File: config.mk
export PLATFORM = asap7
export DESIGN_NAME = pipeline_fifo
export DESIGN_NICKNAME = d
export VERILOG_FILES = /design/src/rtl/pipeline_fifo.sv
export SDC_FILE = /design/constraint.sdc
export NUM_CORES = 1
export LEC_CHECK = 0
export ABC_AREA = 1
export ABC_CLOCK_PERIOD_IN_PS = 280
export BUFFER_PORTS_ARGS = -buffer_cell BUFx2_ASAP7_75t_R
export CELL_PAD_IN_SITES_DETAIL_PLACEMENT = 2
export CELL_PAD_IN_SITES_GLOBAL_PLACEMENT = 2
export CORE_MARGIN = 0.75
export CORE_UTILIZATION = 38
export CORNER = BC
export CTS_CLUSTER_DIAMETER = 40
export DETAILED_ROUTE_END_ITERATION = 12
export PLACE_DENSITY_LB_ADDON = 0.12
export SLEW_MARGIN = 25
export SYNTH_ARGS = -nofsm -noshare
export SYNTH_HDL_FRONTEND = slang
export SYNTH_SLANG_ARGS = --single-unit
export TNS_END_PERCENT = 1
File: constraint.sdc
# times in ps, capacitances in fF
create_clock -name clk -period 280 [get_ports clk]
set_clock_uncertainty 5 [all_clocks]
set_input_delay 84 -clock clk [delete_from_list [all_inputs] [get_ports clk]]
set_output_delay 84 -clock clk [all_outputs]
set_load 0.5 [all_outputs]
File: src/rtl/pipeline_fifo.sv
// Elastic FIFO that uses the valid/backpressure token handshake. Every output
// is taken from registers, so no combinational path runs from input to output.
module pipeline_fifo #(
   parameter int unsigned Width      = 8,
   parameter int unsigned Depth      = 4,
   parameter int unsigned AlmostFull = Depth - 1
) (
   input  logic                       clk,
   input  logic                       resetn,
   input  logic [Width-1:0]           d,
   input  logic                       d_valid,
   output logic                       d_bp,
   output logic [Width-1:0]           q,
   output logic                       q_valid,
   input  logic                       q_bp,
   output logic [$clog2(Depth+1)-1:0] count,
   output logic                       almost_full
);

   localparam int unsigned PW = $clog2(Depth);
   localparam int unsigned CW = $clog2(Depth + 1);

   logic [Width-1:0] mem_q [Depth];
   logic [PW-1:0]    wr_ptr_q, wr_ptr_d;
   logic [PW-1:0]    rd_ptr_q, rd_ptr_d;
   logic [CW-1:0]    count_q,  count_d;
   logic             incoming, outgoing;

   assign d_bp        = (count_q == CW'(Depth));
   assign q_valid     = (count_q != '0);
   assign q           = mem_q[rd_ptr_q];
   assign count       = count_q;
   assign almost_full = (count_q >= CW'(AlmostFull));

   assign incoming = d_valid & ~d_bp;
   assign outgoing = q_valid & ~q_bp;

   always_comb begin
      wr_ptr_d = wr_ptr_q;
      rd_ptr_d = rd_ptr_q;
      count_d  = count_q;
      if (incoming) wr_ptr_d = wr_ptr_q + PW'(1);
      if (outgoing) rd_ptr_d = rd_ptr_q + PW'(1);
      if (incoming && !outgoing)      count_d = count_q + CW'(1);
      else if (outgoing && !incoming) count_d = count_q - CW'(1);
   end

   always_ff @(posedge clk or negedge resetn) begin
      if (!resetn) begin
         wr_ptr_q <= '0;
         rd_ptr_q <= '0;
         count_q  <= '0;
      end else begin
         wr_ptr_q <= wr_ptr_d;
         rd_ptr_q <= rd_ptr_d;
         count_q  <= count_d;
      end
   end

   // The storage array has no reset. Only the pointers and the count define which entries hold valid tokens.
   always_ff @(posedge clk) begin
      if (incoming) mem_q[wr_ptr_q] <= d;
   end

endmodule

# After elaboration in Yosys (flattened, before gate mapping)
# Memory sizes are Yosys's and may differ from the RTL's.
# Index checks and enable logic that the tools add are counted.
# word_totals
input_bits	12
latch_bits	0
output_inout_bits	14
register_bits	7
mem_bits_rw	32
word_cells	24
rom_bits	0
n_memories	1
# op_classes
n_bitwise	4
n_lt_le_gt_ge	1
addsub	4
n_reduce_logical	6
n_eq_ne	1
div_mod_pow	0
shifts	0
mux	4
n_mul	0
# memory_table
name	depth	width	rd	rd_ports_with_merged_regs	write_ports	line_no	source
mem_q	4	8	1	0	1	23	logic [Width-1:0] mem_q [Depth];
# ops
operator	n
$mux 3	2
$add 2x1->2 const B	2
$add 3x1->3 const B	1
$eq 3x3->1 const B	1
$ge 3x2->1 const B	1
$reduce_bool 3->1	1
$sub 3x1->3 const B	1
$and 1x1->1	2
$logic_and 1x1->1	2
$logic_not 1->1	2
$mux 1	2
$not 1->1	2
$reduce_bool 2->1	1

# Longest topological paths before layout
# Gate-level depths: netlist (run 1).
# depth
ltp_word	7
depth_mapped	7
mapped_depth_nobuf	6

# Worst setup path before layout (run 1)
# OpenSTA, ideal clock, no wires.
# synth_path
path_kind	reg2out
startpoint	register rd_ptr_q[1]
endpoint	output q[4]
n_path_buf	1
slack_ps	45.0
arrival_ps	146.0
stages_incl_launch_ff	6
path_cell_list	DFFASRHQNx1 INVx1 BUFx2 AO21x1 AO21x1 NAND2x1
# synth_via
elab_chain_cells	1
# synth_lines
element	line_no	source
from (decl)	25	logic [PW-1:0] rd_ptr_q, rd_ptr_d;
from (signal assigned)	55	rd_ptr_q <= rd_ptr_d;
$mem_v2 4x8	-	
to (decl)	13	output logic [Width-1:0] q,
# Every way passes these cells.

# Worst setup path after layout (run 1)
# layout_path
startpoint	register rd_ptr_q[1]
endpoint	output q[0]
# Same word-level chain as after synthesis.

==> key figures, run 1 <==
Power and ir drop
  • PwrDens: 41500 nW/um^2
  • Switching share of total power: 39.5%
  • Switch Pwr: 0.000521 W
  • VDD IR max: 6220 uV
  • Leakage: 15.6 nW
  • Pwr Total: 0.00132 W
  • Comb power frac: 52.7%
  • Clk network pwr share: 10.6%
  • Internal power: 0.000796 W
  • Reg power frac: 36.7%

Cells and area
  • Final core occ: 44.8%
  • Layout cell share with drive strength beyond 1: 22.0%
  • Area added between synthesis and finish: 15.0%
  • Nets@finish: 247
  • Diodes inserted: 0

Floorplan
  • Initial Utilization: 38.9%
  • Core area: 71.0 um^2
  • Die W: 10.0 um
  • Full die area: 100 um^2
  • Row count: 31
  • IO Count: 26
  • Die H: 10.0 um

Routing
  • Drt total wl: 648 um
  • M4 Routed Length: 35 um
  • DR WL M3: 347 um
  • Initial DRC Count: 21
  • WL/cell: 2.17 um
  • Routed Antenna Nets: 0
  • Drt drc: 0
  • Routed M2 length: 252 um
  • Mean number of vias per cell: 6.59
  • Detailed Routing Iterations Pass 1: 2
  • Vias: 1965

Placed design
  • Number of port buffers: 25
  • DP Wirelength: 443 um
  • Pre-CTS WS: 42.0 ps
  • Final Wtd Congestion: 0.520

Global routing
  • Vias in the first global route: 2028
  • Largest net degree at the start of global routing: 20
  • First-pass GRT wire length: 1020 um
  • Overflow left after global routing: 0
  • Overall routing resource usage: 8.33%

CTS
  • Clock latency on the worst-skew pair: 39 ps
  • CTS tree: done
  • Hold Buf Count CTS: 0
  • Post-CTS sizing: 1
  • H-tree Lvls: 2
  • CTS Buf Count: 5
  • Clk sinks: 39
  • Clk slew on worst S/H paths: 28 ps
  • Clk buf depth: 2
  • Post-CTS Setup Bufs: 0
  • Clock Tree Root: BUFx2

Setup path
  • Register-to-Register Path Depth: 5
  • Crit-path max FO: 16
  • Worst-path cell chain: BUFx3, AO21x1, AO21x1, NAND2x1, BUFx2
  • Crit path required time: 191 ps
  • CP Data Arrival Time: 183 ps
  • Crit Path Category: reg -> out
  • FF-to-FF Start: count[0]
  • CP max stage cell: DFFASRHQNx1
  • Most used cell, CP: AO21x1
  • Reg2Reg Setup Slack: 57 ps
  • Crit-path max cell delay: 50 ps
  • R2r endpoint: wr_ptr_q[1]
  • Worst setup EP type: output port
  • Critical Path Source Type: flop

Yosys
  • Synthesized area: 27.6 um^2
  • Post-synthesis compound-gate area fraction: 36.6%
  • Simple-Gate Fraction of Synth Area: 11.0%
  • Post-synthesis adder-cell area fraction: 0%
  • Post-synth top area share: 33.8%
  • Cells after Synth: 203
  • YS warnings: 1
  • XOR/XNOR share of the synthesized area: 2.90%
  • Register bit total from synthesis: 39
  • Seq/Total Area, Yosys: 43.4%
  • Largest family of logic cells by synthesized area: compound AO/OA/AOI/OAI gates
  • Mean post-synth cell area: 0.136 um^2
  • Library cells used by synthesis: 18
  • Synth area leader: DFFHQNx1
  • Synth area leaders: DFFHQNx1, AO21x1, OAI21x1, DFFASRHQNx1, NAND2x1

Timing
  • Fin Setup TNS: 0 ps
  • RSZ-0062 raised after global routing: false
  • Hold_ws: 31.4 ps
  • Hold violation count in the final report: 0
  • Final period util: 97.2%
  • Max Transition Viols Final: 0
  • Final setup violation count: 0
  • Relative slew slack: 63.7%
  • Fmax: 3680 MHz
  • Minimum clock period: 272 ps
  • Final worst setup slack: 7.94 ps
  • Worst-Margin Slew: 116 ps

Worst hold path
  • Min-delay worst type: in -> async

Run status
  • Status: completed

Flow run
  • Max Cap Viol: 0
## logic make-up after synthesis
family          count (synthesis)
buf+inv                        26
other cells                     1
flops                          39
simple gates                   29
compound gates                103
xor+xnor                        5
## worst max-delay path by stage
stage                start  endpoint  slack (ps)
4_1_cts        rd_ptr_q[1]      q[0]          10
3_5_place_dp   rd_ptr_q[1]      q[7]          42
3_3_place_gp   rd_ptr_q[1]      q[2]          43
6_report       rd_ptr_q[1]      q[0]           8
5_1_grt        rd_ptr_q[1]      q[0]           3
2_1_floorplan  rd_ptr_q[1]      q[4]          45
## per-layer routing
layer  track usage (%)  share of wire [%]  vias up
M7                   0                  0        -
M4                2.57                5.4       22
M5                1.58                2.0        0
M2                17.2                 39     1126
M3                18.7                 54       73
M1                   -                  -      744
M6                   0                  0        0
## registers in the layout, summed over array words and instances (netlist names)
name and flops:
count 3, wr_ptr_q 2, rd_ptr_q 2, mem_q 32
## cells in the final DEF (no fill, tap or decap), types with 2 or more instances in the layout
cell,n
NOR2x2,2
TIEHIx1,7
AOI21x1,3
XOR2x2,5
BUFx3,3
DFFHQNx1,32
NOR2x1,4
BUFx2,30
INVx1,15
OAI21x1,35
DFFASRHQNx1,7
INVx2,2
AND2x2,2
NAND2x2,5
AO21x1,65
NAND2x1,14
## synth_stat cells
master,instances
AND2x2,2
AO21x1,65
AOI21x1,3
BUFx2,6
BUFx6f,3
DFFASRHQNx1,7
DFFHQNx1,32
INVx1,16
INVx2,1
NAND2x1,14
NAND2x2,5
NAND3x1,1
NOR2x1,4
NOR2x2,2
OAI21x1,35
OR4x1,1
TIEHIx1,1
XOR2x2,5
## metrics by stage
step	area [um^2]	cells
floorplan	27.9	209
global placement	30.9	290
detailed placement	30.9	290
CTS	31.8	298
global route	31.8	298
finish	31.8	298
## power by group through the flow
stage | sequential, W | combinational [W] | clock, W
2_1_floorplan | 0.000479 | 0.000583 | 0
3_3_place_gp | 0.000487 | 0.000684 | 0
3_5_place_dp | 0.000492 | 0.000697 | 0
4_1_cts | 0.000483 | 0.000699 | 0.000141
5_1_grt | 0.000490 | 0.000729 | 0.000147
6_report | 0.000483 | 0.000694 | 0.000140
## worst max-delay path, delay by kind of cell (launching register included)
family                 cells  cell delay [ps]
AND/OR/NAND/NOR            1               10
buffers and inverters      2               41
AO/OA/AOI/OAI              2               39
flip-flops                 1               50
## layout make-up
type,count,area [um^2]
tie,7,0.306
multi-input combinational,137,14.0
fill,481,39.2
timing repair buffer,28,2.08
tap,62,1.81
inverter,17,0.773
sequential,39,12.0
clock inverter,1,0.0729
clock buffer,7,0.773
(Power assumes the default switching activity.)
==> run 2, diff against run 1 <==
--- a/config.mk
+++ b/config.mk
@@ -15,8 +15,7 @@
 export CORNER = BC
 export CTS_CLUSTER_DIAMETER = 40
 export DETAILED_ROUTE_END_ITERATION = 12
-export PLACE_DENSITY_LB_ADDON = 0.12
-export SLEW_MARGIN = 25
+export PLACE_DENSITY_LB_ADDON = 0.1
 export SYNTH_ARGS = -nofsm -noshare
 export SYNTH_HDL_FRONTEND = slang
 export SYNTH_SLANG_ARGS = --single-unit
==> run 2 against run 1 <==
First-iteration DRC count is 57% higher. Sequential share of layout area is 0.12 points higher. Via count decreased by 2.7%. Highest routed layer unchanged.
==> key figures, run 2 (same netlist as run 1, synthesis figures left out) <==
Routing
  • Drt total wl: 596 um (-8.0%)
  • WL/cell: 2.00 um (-8.0%)
  • Vias: 1912 (-2.7%)
  • Routed Antenna Nets: 0 (unchanged)
  • Detailed Routing Iterations Pass 1: 2 (unchanged)
  • Mean number of vias per cell: 6.42 (-2.7%)
  • Drt drc: 0 (unchanged)
  • M4 Routed Length: 27 um (-23%)
  • DR WL M3: 309 um (-11%)
  • Routed M2 length: 240 um (-4.8%)
  • Initial DRC Count: 33 (+57%)

Setup path
  • Most used cell, CP: AO21x1
  • Register-to-Register Path Depth: 5 (unchanged)
  • Crit path required time: 191 ps (about the same)
  • CP Data Arrival Time: 176 ps (-7 ps)
  • Crit-path max cell delay: 48 ps (-2 ps)
  • Critical Path Source Type: flop
  • R2r endpoint: wr_ptr_q[1]
  • Worst-path cell chain: BUFx3, AO21x1, AO21x1, NAND2x1, BUFx2
  • Crit path buf inv count: 2 (unchanged)
  • Worst setup EP type: output port
  • CP top delay family: flip-flops
  • CP max stage cell: DFFASRHQNx1
  • Crit-path max FO: 16 (unchanged)
  • Reg2Reg Setup Slack: 76 ps (+19 ps)
  • FF-to-FF Start: count[0]
  • Crit Path Category: reg -> out

CTS
  • CTS Buf Count: 5 (unchanged)
  • Clk slew on worst S/H paths: 27 ps (about the same)
  • Post-CTS Setup Bufs: 0 (unchanged)
  • Clock Tree Root: BUFx2
  • CTS tree: done
  • Post-CTS sizing: 1 (unchanged)
  • Clk sinks: 39 (unchanged)
  • Clock latency on the worst-skew pair: 39 ps (about the same)
  • Clk buf depth: 2 (unchanged)
  • Hold Buf Count CTS: 0 (unchanged)
  • H-tree Lvls: 2 (unchanged)

Cells and area
  • Diodes inserted: 0 (unchanged)
  • Layout cell share with drive strength beyond 1: 22.0% (unchanged)
  • Nets@finish: 247 (unchanged)
  • Multi-input logic area: 14.0 um^2 (unchanged)
  • Most frequent cells in the layout: AO21x1, OAI21x1, BUFx2, DFFHQNx1, INVx1
  • Area added between synthesis and finish: 14.6%
  • Design area: 31.7 um^2 (-0.32%)
  • Commonest non-fill, non-tap cell in the layout: AO21x1
  • Register area: 12.0 um^2 (unchanged)
  • Fillers: 458 (-4.8%)
  • Max reg flops: 32 (unchanged)
  • Most flops, register: mem_q

Floorplan
  • Initial Utilization: 38.9% (unchanged)
  • Die W: 10.0 um (unchanged)
  • Die H: 10.0 um (unchanged)
  • IO Count: 26 (unchanged)
  • Core area: 71.0 um^2 (unchanged)
  • Full die area: 100 um^2 (unchanged)
  • Row count: 31 (unchanged)

Global routing
  • Overall routing resource usage: 7.75% (-0.58 points)
  • Largest net degree at the start of global routing: 20 (unchanged)
  • Vias in the first global route: 1993 (-1.7%)
  • Overflow left after global routing: 0 (unchanged)
  • First-pass GRT wire length: 962 um (-5.9%)

Timing
  • Fmax: 3770 MHz (+2.7%)
  • Worst-Margin Slew: 121 ps (+5.00 ps)
  • Hold_ws: 31.9 ps (+0.596 ps)
  • Final worst setup slack: 15.0 ps (+7.07 ps)
  • Minimum clock period: 265 ps (-7.07 ps)
  • Hold violation count in the final report: 0 (unchanged)
  • Final setup violation count: 0 (unchanged)
  • Fin Setup TNS: 0 ps (unchanged)
  • RSZ-0062 raised after global routing: false
  • Max Transition Viols Final: 0 (unchanged)
  • Final period util: 94.6% (-2.5 points)
  • Relative slew slack: 62.2% (-1.6 points)

Power and ir drop
  • PwrDens: 40800 nW/um^2 (-1.6%)
  • VDD IR max: 5030 uV (-19%)
  • Leakage: 15.5 nW (-0.73%)
  • Pwr Total: 0.00129 W (-1.9%)

Placed design
  • Number of port buffers: 25 (unchanged)
  • Placed cell areas: 30.9 um^2 (unchanged)
  • Pre-CTS WS: 43.7 ps (+1.69 ps)
  • DP Wirelength: 428 um (-3.5%)
  • Final Wtd Congestion: 0.499 (-4.0%)

Flow run
  • Max Cap Viol: 0 (unchanged)

Worst hold path
  • Min-delay worst type: in -> async

Run status
  • Status: completed
[run 2: changes by cell type in the layout (fill, tap and decap cells not counted), sizes merged]
| cell | before | now |
|---|---|---|
| BUF | 35 | 36 |
| INV | 18 | 17 |
[run 2: layout make-up]
type / instances / share of cell area (%)
clock buffer: 8 / 2.35
tap: 62 / 5.71
timing repair buffer: 28 / 6.59
multi-input combinational: 137 / 44.1
sequential: 39 / 37.9
tie: 7 / 0.967
inverter: 17 / 2.44
[run 2: worst max path at each step]
stage / end / depth (start not counted) / from
after floorplan: q[4] / 5 / rd_ptr_q[1]
after global placement: q[0] / 5 / rd_ptr_q[1]
after detailed placement: q[5] / 5 / rd_ptr_q[1]
after CTS: q[1] / 5 / rd_ptr_q[1]
after global routing: q[1] / 5 / rd_ptr_q[1]
final: q[1] / 5 / rd_ptr_q[1]
[run 2: metal layers]
| metal | vias up | track usage, % | part of all wire, % |
|---|---|---|---|
| M7 | - | 0 | 0 |
| M6 | 0 | 0 | 0 |
| M5 | 0 | 2.00 | 3.2 |
| M4 | 26 | 2.25 | 4.5 |
| M3 | 61 | 16.9 | 52 |
| M2 | 1081 | 16.3 | 40 |
| M1 | 744 | - | - |
[run 2: worst reg2reg max path, stage by stage (launching register included)]
cell	delay, ps
DFFASRHQNx1	54
NAND2x2	20
OAI21x1	23
NOR2x2	40
NAND2x2	33
NAND2x1	19
[run 2: through the flow]
stage                     util [%]  std cells
after floorplan                  -        209
after global placement        43.5        290
after detailed placement      43.5        290
after CTS                     44.6        298
after global routing          44.6        298
final                         44.6        298
[run 2: power breakdown]
group          switching [W]  internal, W  total (W)
Clock              0.0000665    0.0000572   0.000124
Sequential         0.0000729     0.000407   0.000480
Combinational       0.000366     0.000322   0.000688
Total               0.000505     0.000787    0.00129
==> run 3, diff against run 2 <==
--- a/config.mk
+++ b/config.mk
@@ -5,7 +5,6 @@
 export SDC_FILE = /design/constraint.sdc
 export NUM_CORES = 1
 export LEC_CHECK = 0
-export ABC_AREA = 1
 export ABC_CLOCK_PERIOD_IN_PS = 280
 export BUFFER_PORTS_ARGS = -buffer_cell BUFx2_ASAP7_75t_R
 export CELL_PAD_IN_SITES_DETAIL_PLACEMENT = 2
@@ -15,6 +14,7 @@
 export CORNER = BC
 export CTS_CLUSTER_DIAMETER = 40
 export DETAILED_ROUTE_END_ITERATION = 12
+export MAX_ROUTING_LAYER = M5
 export PLACE_DENSITY_LB_ADDON = 0.1
 export SYNTH_ARGS = -nofsm -noshare
 export SYNTH_HDL_FRONTEND = slang
==> run 3 against run 2 <==
Hold slack got worse by 0.43 ps. Via count fell by 2.5%. Clock-buffer cell count did not move. Power fell by 3.4%. Synthesized cell count rose by 10%. Sequential power up 2%.
==> key figures, run 3 <==
Run status
  • Status: completed

Global routing
  • Overall routing resource usage: 8.75% (+0.99 points)
  • Largest net degree at the start of global routing: 21 (+5.0%)
  • Overflow left after global routing: 0 (unchanged)
  • First-pass GRT wire length: 862 um (-10%)
  • Vias in the first global route: 1856 (-6.9%)

CTS
  • H-tree Lvls: 2 (unchanged)
  • Clock latency on the worst-skew pair: 40 ps (about the same)
  • CTS tree: done
  • Hold Buf Count CTS: 0 (unchanged)
  • Clk sinks: 39 (unchanged)
  • Post-CTS sizing: 0 (-1)
  • CTS Buf Count: 5 (unchanged)
  • Clock Tree Root: BUFx2
  • Clk slew on worst S/H paths: 29 ps (+2 ps)
  • Post-CTS Setup Bufs: 0 (unchanged)
  • Clk buf depth: 2 (unchanged)

Cells and area
  • Nets@finish: 262 (+6.1%)
  • Commonest non-fill, non-tap cell in the layout: AO21x1
  • Fillers: 486 (+6.1%)
  • Area added between synthesis and finish: 12.0%
  • Most frequent cells in the layout: AO21x1, DFFHQNx1, BUFx2
  • Diodes inserted: 0 (unchanged)
  • Most flops, register: mem_q
  • Layout cell share with drive strength beyond 1: 32.3% (+10 points)
  • Design area: 32.0 um^2 (+1.2%)
  • Max reg flops: 32 (unchanged)
  • Fin cells: 313 (+5.0%)

Floorplan
  • Core area: 72.3 um^2 (+1.9%)
  • IO Count: 26 (unchanged)
  • Row count: 31 (unchanged)
  • Die H: 10.2 um (+1.5%)
  • Die W: 10.2 um (+1.5%)
  • Initial Utilization: 39.6% (+0.64 points)
  • Full die area: 104 um^2 (+3.1%)

Timing
  • RSZ-0062 raised after global routing: false
  • Fmax: 3700 MHz (-1.9%)
  • Hold violation count in the final report: 0 (unchanged)
  • Worst-Margin Slew: 86.5 ps (-34.7 ps)
  • Minimum clock period: 270 ps (+5.10 ps)
  • Final setup violation count: 0 (unchanged)
  • Fin Setup TNS: 0 ps (unchanged)
  • Relative slew slack: 73.0% (+11 points)
  • Max Transition Viols Final: 0 (unchanged)
  • Final period util: 96.5% (+1.8 points)

Power and ir drop
  • Leakage: 17.7 nW (+14%)
  • Pwr Total: 0.00125 W (-3.4%)
  • PwrDens: 39000 nW/um^2 (-4.5%)
  • VDD IR max: 6330 uV (+26%)

Yosys
  • Register bit total from synthesis: 39 (unchanged)
  • Seq/Total Area, Yosys: 41.9% (-1.5 points)
  • Most used DFF post-synth: DFFHQNx1
  • Library cells used by synthesis: 25 (+7)
  • Post-synth top cells: AO21x1, DFFHQNx1, INVx1
  • Synthesized area: 28.6 um^2 (+3.6%)
  • Count leader, synth: AO21x1
  • YS warnings: 1 (unchanged)
  • Synth area leader: DFFHQNx1
  • Mean post-synth cell area: 0.128 um^2 (-6.1%)
  • Cells after Synth: 224 (+10%)
  • Asr flop ratio synth: 17.9% (unchanged)
  • Synth area leaders: DFFHQNx1, AO21x1, DFFASRHQNx1, NAND2x1, NOR2x1
  • Post-synth top area share: 32.6% (-1.2 points)

Setup path
  • Worst setup EP type: output port
  • Crit Path Category: reg -> out
  • Critical Path Source Type: flop
  • Crit path required time: 191 ps (about the same)
  • Crit-path max FO: 14 (-2)
  • CP Data Arrival Time: 181 ps (+5 ps)

Placed design
  • Final Wtd Congestion: 0.556 (+11%)
  • Number of port buffers: 25 (unchanged)
  • Dpl cells: 305 (+5.2%)
  • Placed cell areas: 31.0 um^2 (+0.28%)
  • DP Wirelength: 385 um (-10%)

Routing
  • WL/cell: 1.68 um (-16%)
  • Vias: 1864 (-2.5%)
  • M4 Routed Length: 25 um (-7.4%)
  • Highest routed layer: M5
  • Detailed Routing Iterations Pass 1: 2 (unchanged)
  • Routed M2 length: 237 um (-1.3%)
  • DR WL M3: 249 um (-19%)
  • Routed Antenna Nets: 0 (unchanged)
  • Drt total wl: 526 um (-12%)
  • Initial DRC Count: 38 (+15%)
  • Mean number of vias per cell: 5.96 (-7.2%)
  • Drt drc: 0 (unchanged)

Flow run
  • Max Cap Viol: 0 (unchanged)

Worst hold path
  • Min-delay worst type: in -> async
run 3: cell count changes after synthesis, moves of 12 or more:
cell	change
AND3x1	+17
AO21x1	-32
INVx1	+13
NOR2x1	+14
OA211x2	+12
OAI21x1	-33
run 3: worst max-delay path, stage by stage (launching register included):
cell and delay (ps):
DFFASRHQNx1 48, BUFx3 26, NAND2x1 8, OA211x2 26
AO21x1 17, BUFx2 14
run 3: area by class of cell:
cell class,count,area (um^2),area share [%]
multi-input combinational,137,13.3,41.6
timing repair buffer,28,2.11,6.60
inverter,32,1.46,4.55
tap,62,1.81,5.64
tie,7,0.306,0.955
clock buffer,8,1.04,3.23
sequential,39,12.0,37.4
run 3: cells by family (layout without fill, tap and decap cells):
| group | count (synthesis) | after routing | synth area share (%) |
|---|---|---|---|
| DFF | 39 | 39 | 41.9 |
| xor gates and xnor gates | 6 | 6 | 3.36 |
| buffers and inverters | 47 | 68 | 11.3 |
| and+or+nand+nor | 63 | 63 | 19.5 |
| other | 1 | 7 | 0.153 |
| AOI/OAI and AO/OA | 68 | 68 | 23.8 |
run 3: layer usage:
layer | vias to the layer above | global-route usage, %
M1 | 771 | -
M2 | 1019 | 15.5
M3 | 55 | 13.4
M4 | 19 | 2.14
M5 | 0 | 1.64
M6 | 0 | -
M7 | - | -
run 3: final timing paths:
kind                              from           to  slack, ps  depth (start not counted)
setup / recovery           rd_ptr_q[0]         q[5]         10                          5
hold / removal                  resetn     count[0]         32                          1
setup reg to reg              count[0]  mem_q[2][6]         80                          4
hold reg to reg            mem_q[1][1]  mem_q[1][1]         43                          2
max in group asynchronous       resetn  rd_ptr_q[0]        225                          1
min in group clk           mem_q[1][1]  mem_q[1][1]         43                          2
run 3: power by group:
group | internal, W | total, W | leakage [nW] | switching (W)
Combinational | 0.000337 | 0.000595 | 11.1 | 0.000258
Clock | 0.0000887 | 0.000163 | 0.848 | 0.0000747
Sequential | 0.000394 | 0.000490 | 5.71 | 0.0000965
run 3: stage by stage:
| stage | hold WS (ps) | utilization (%) | setup WS, ps |
|---|---|---|---|
| after floorplan | 40.3 | - | 60.1 |
| after global placement | 41.4 | 42.8 | 51.0 |
| after detailed placement | 41.5 | 42.8 | 48.8 |
| after CTS | 30.9 | 44.3 | 6.51 |
| after global routing | 29.2 | 44.3 | 2.45 |
| final | 31.5 | 44.3 | 9.90 |
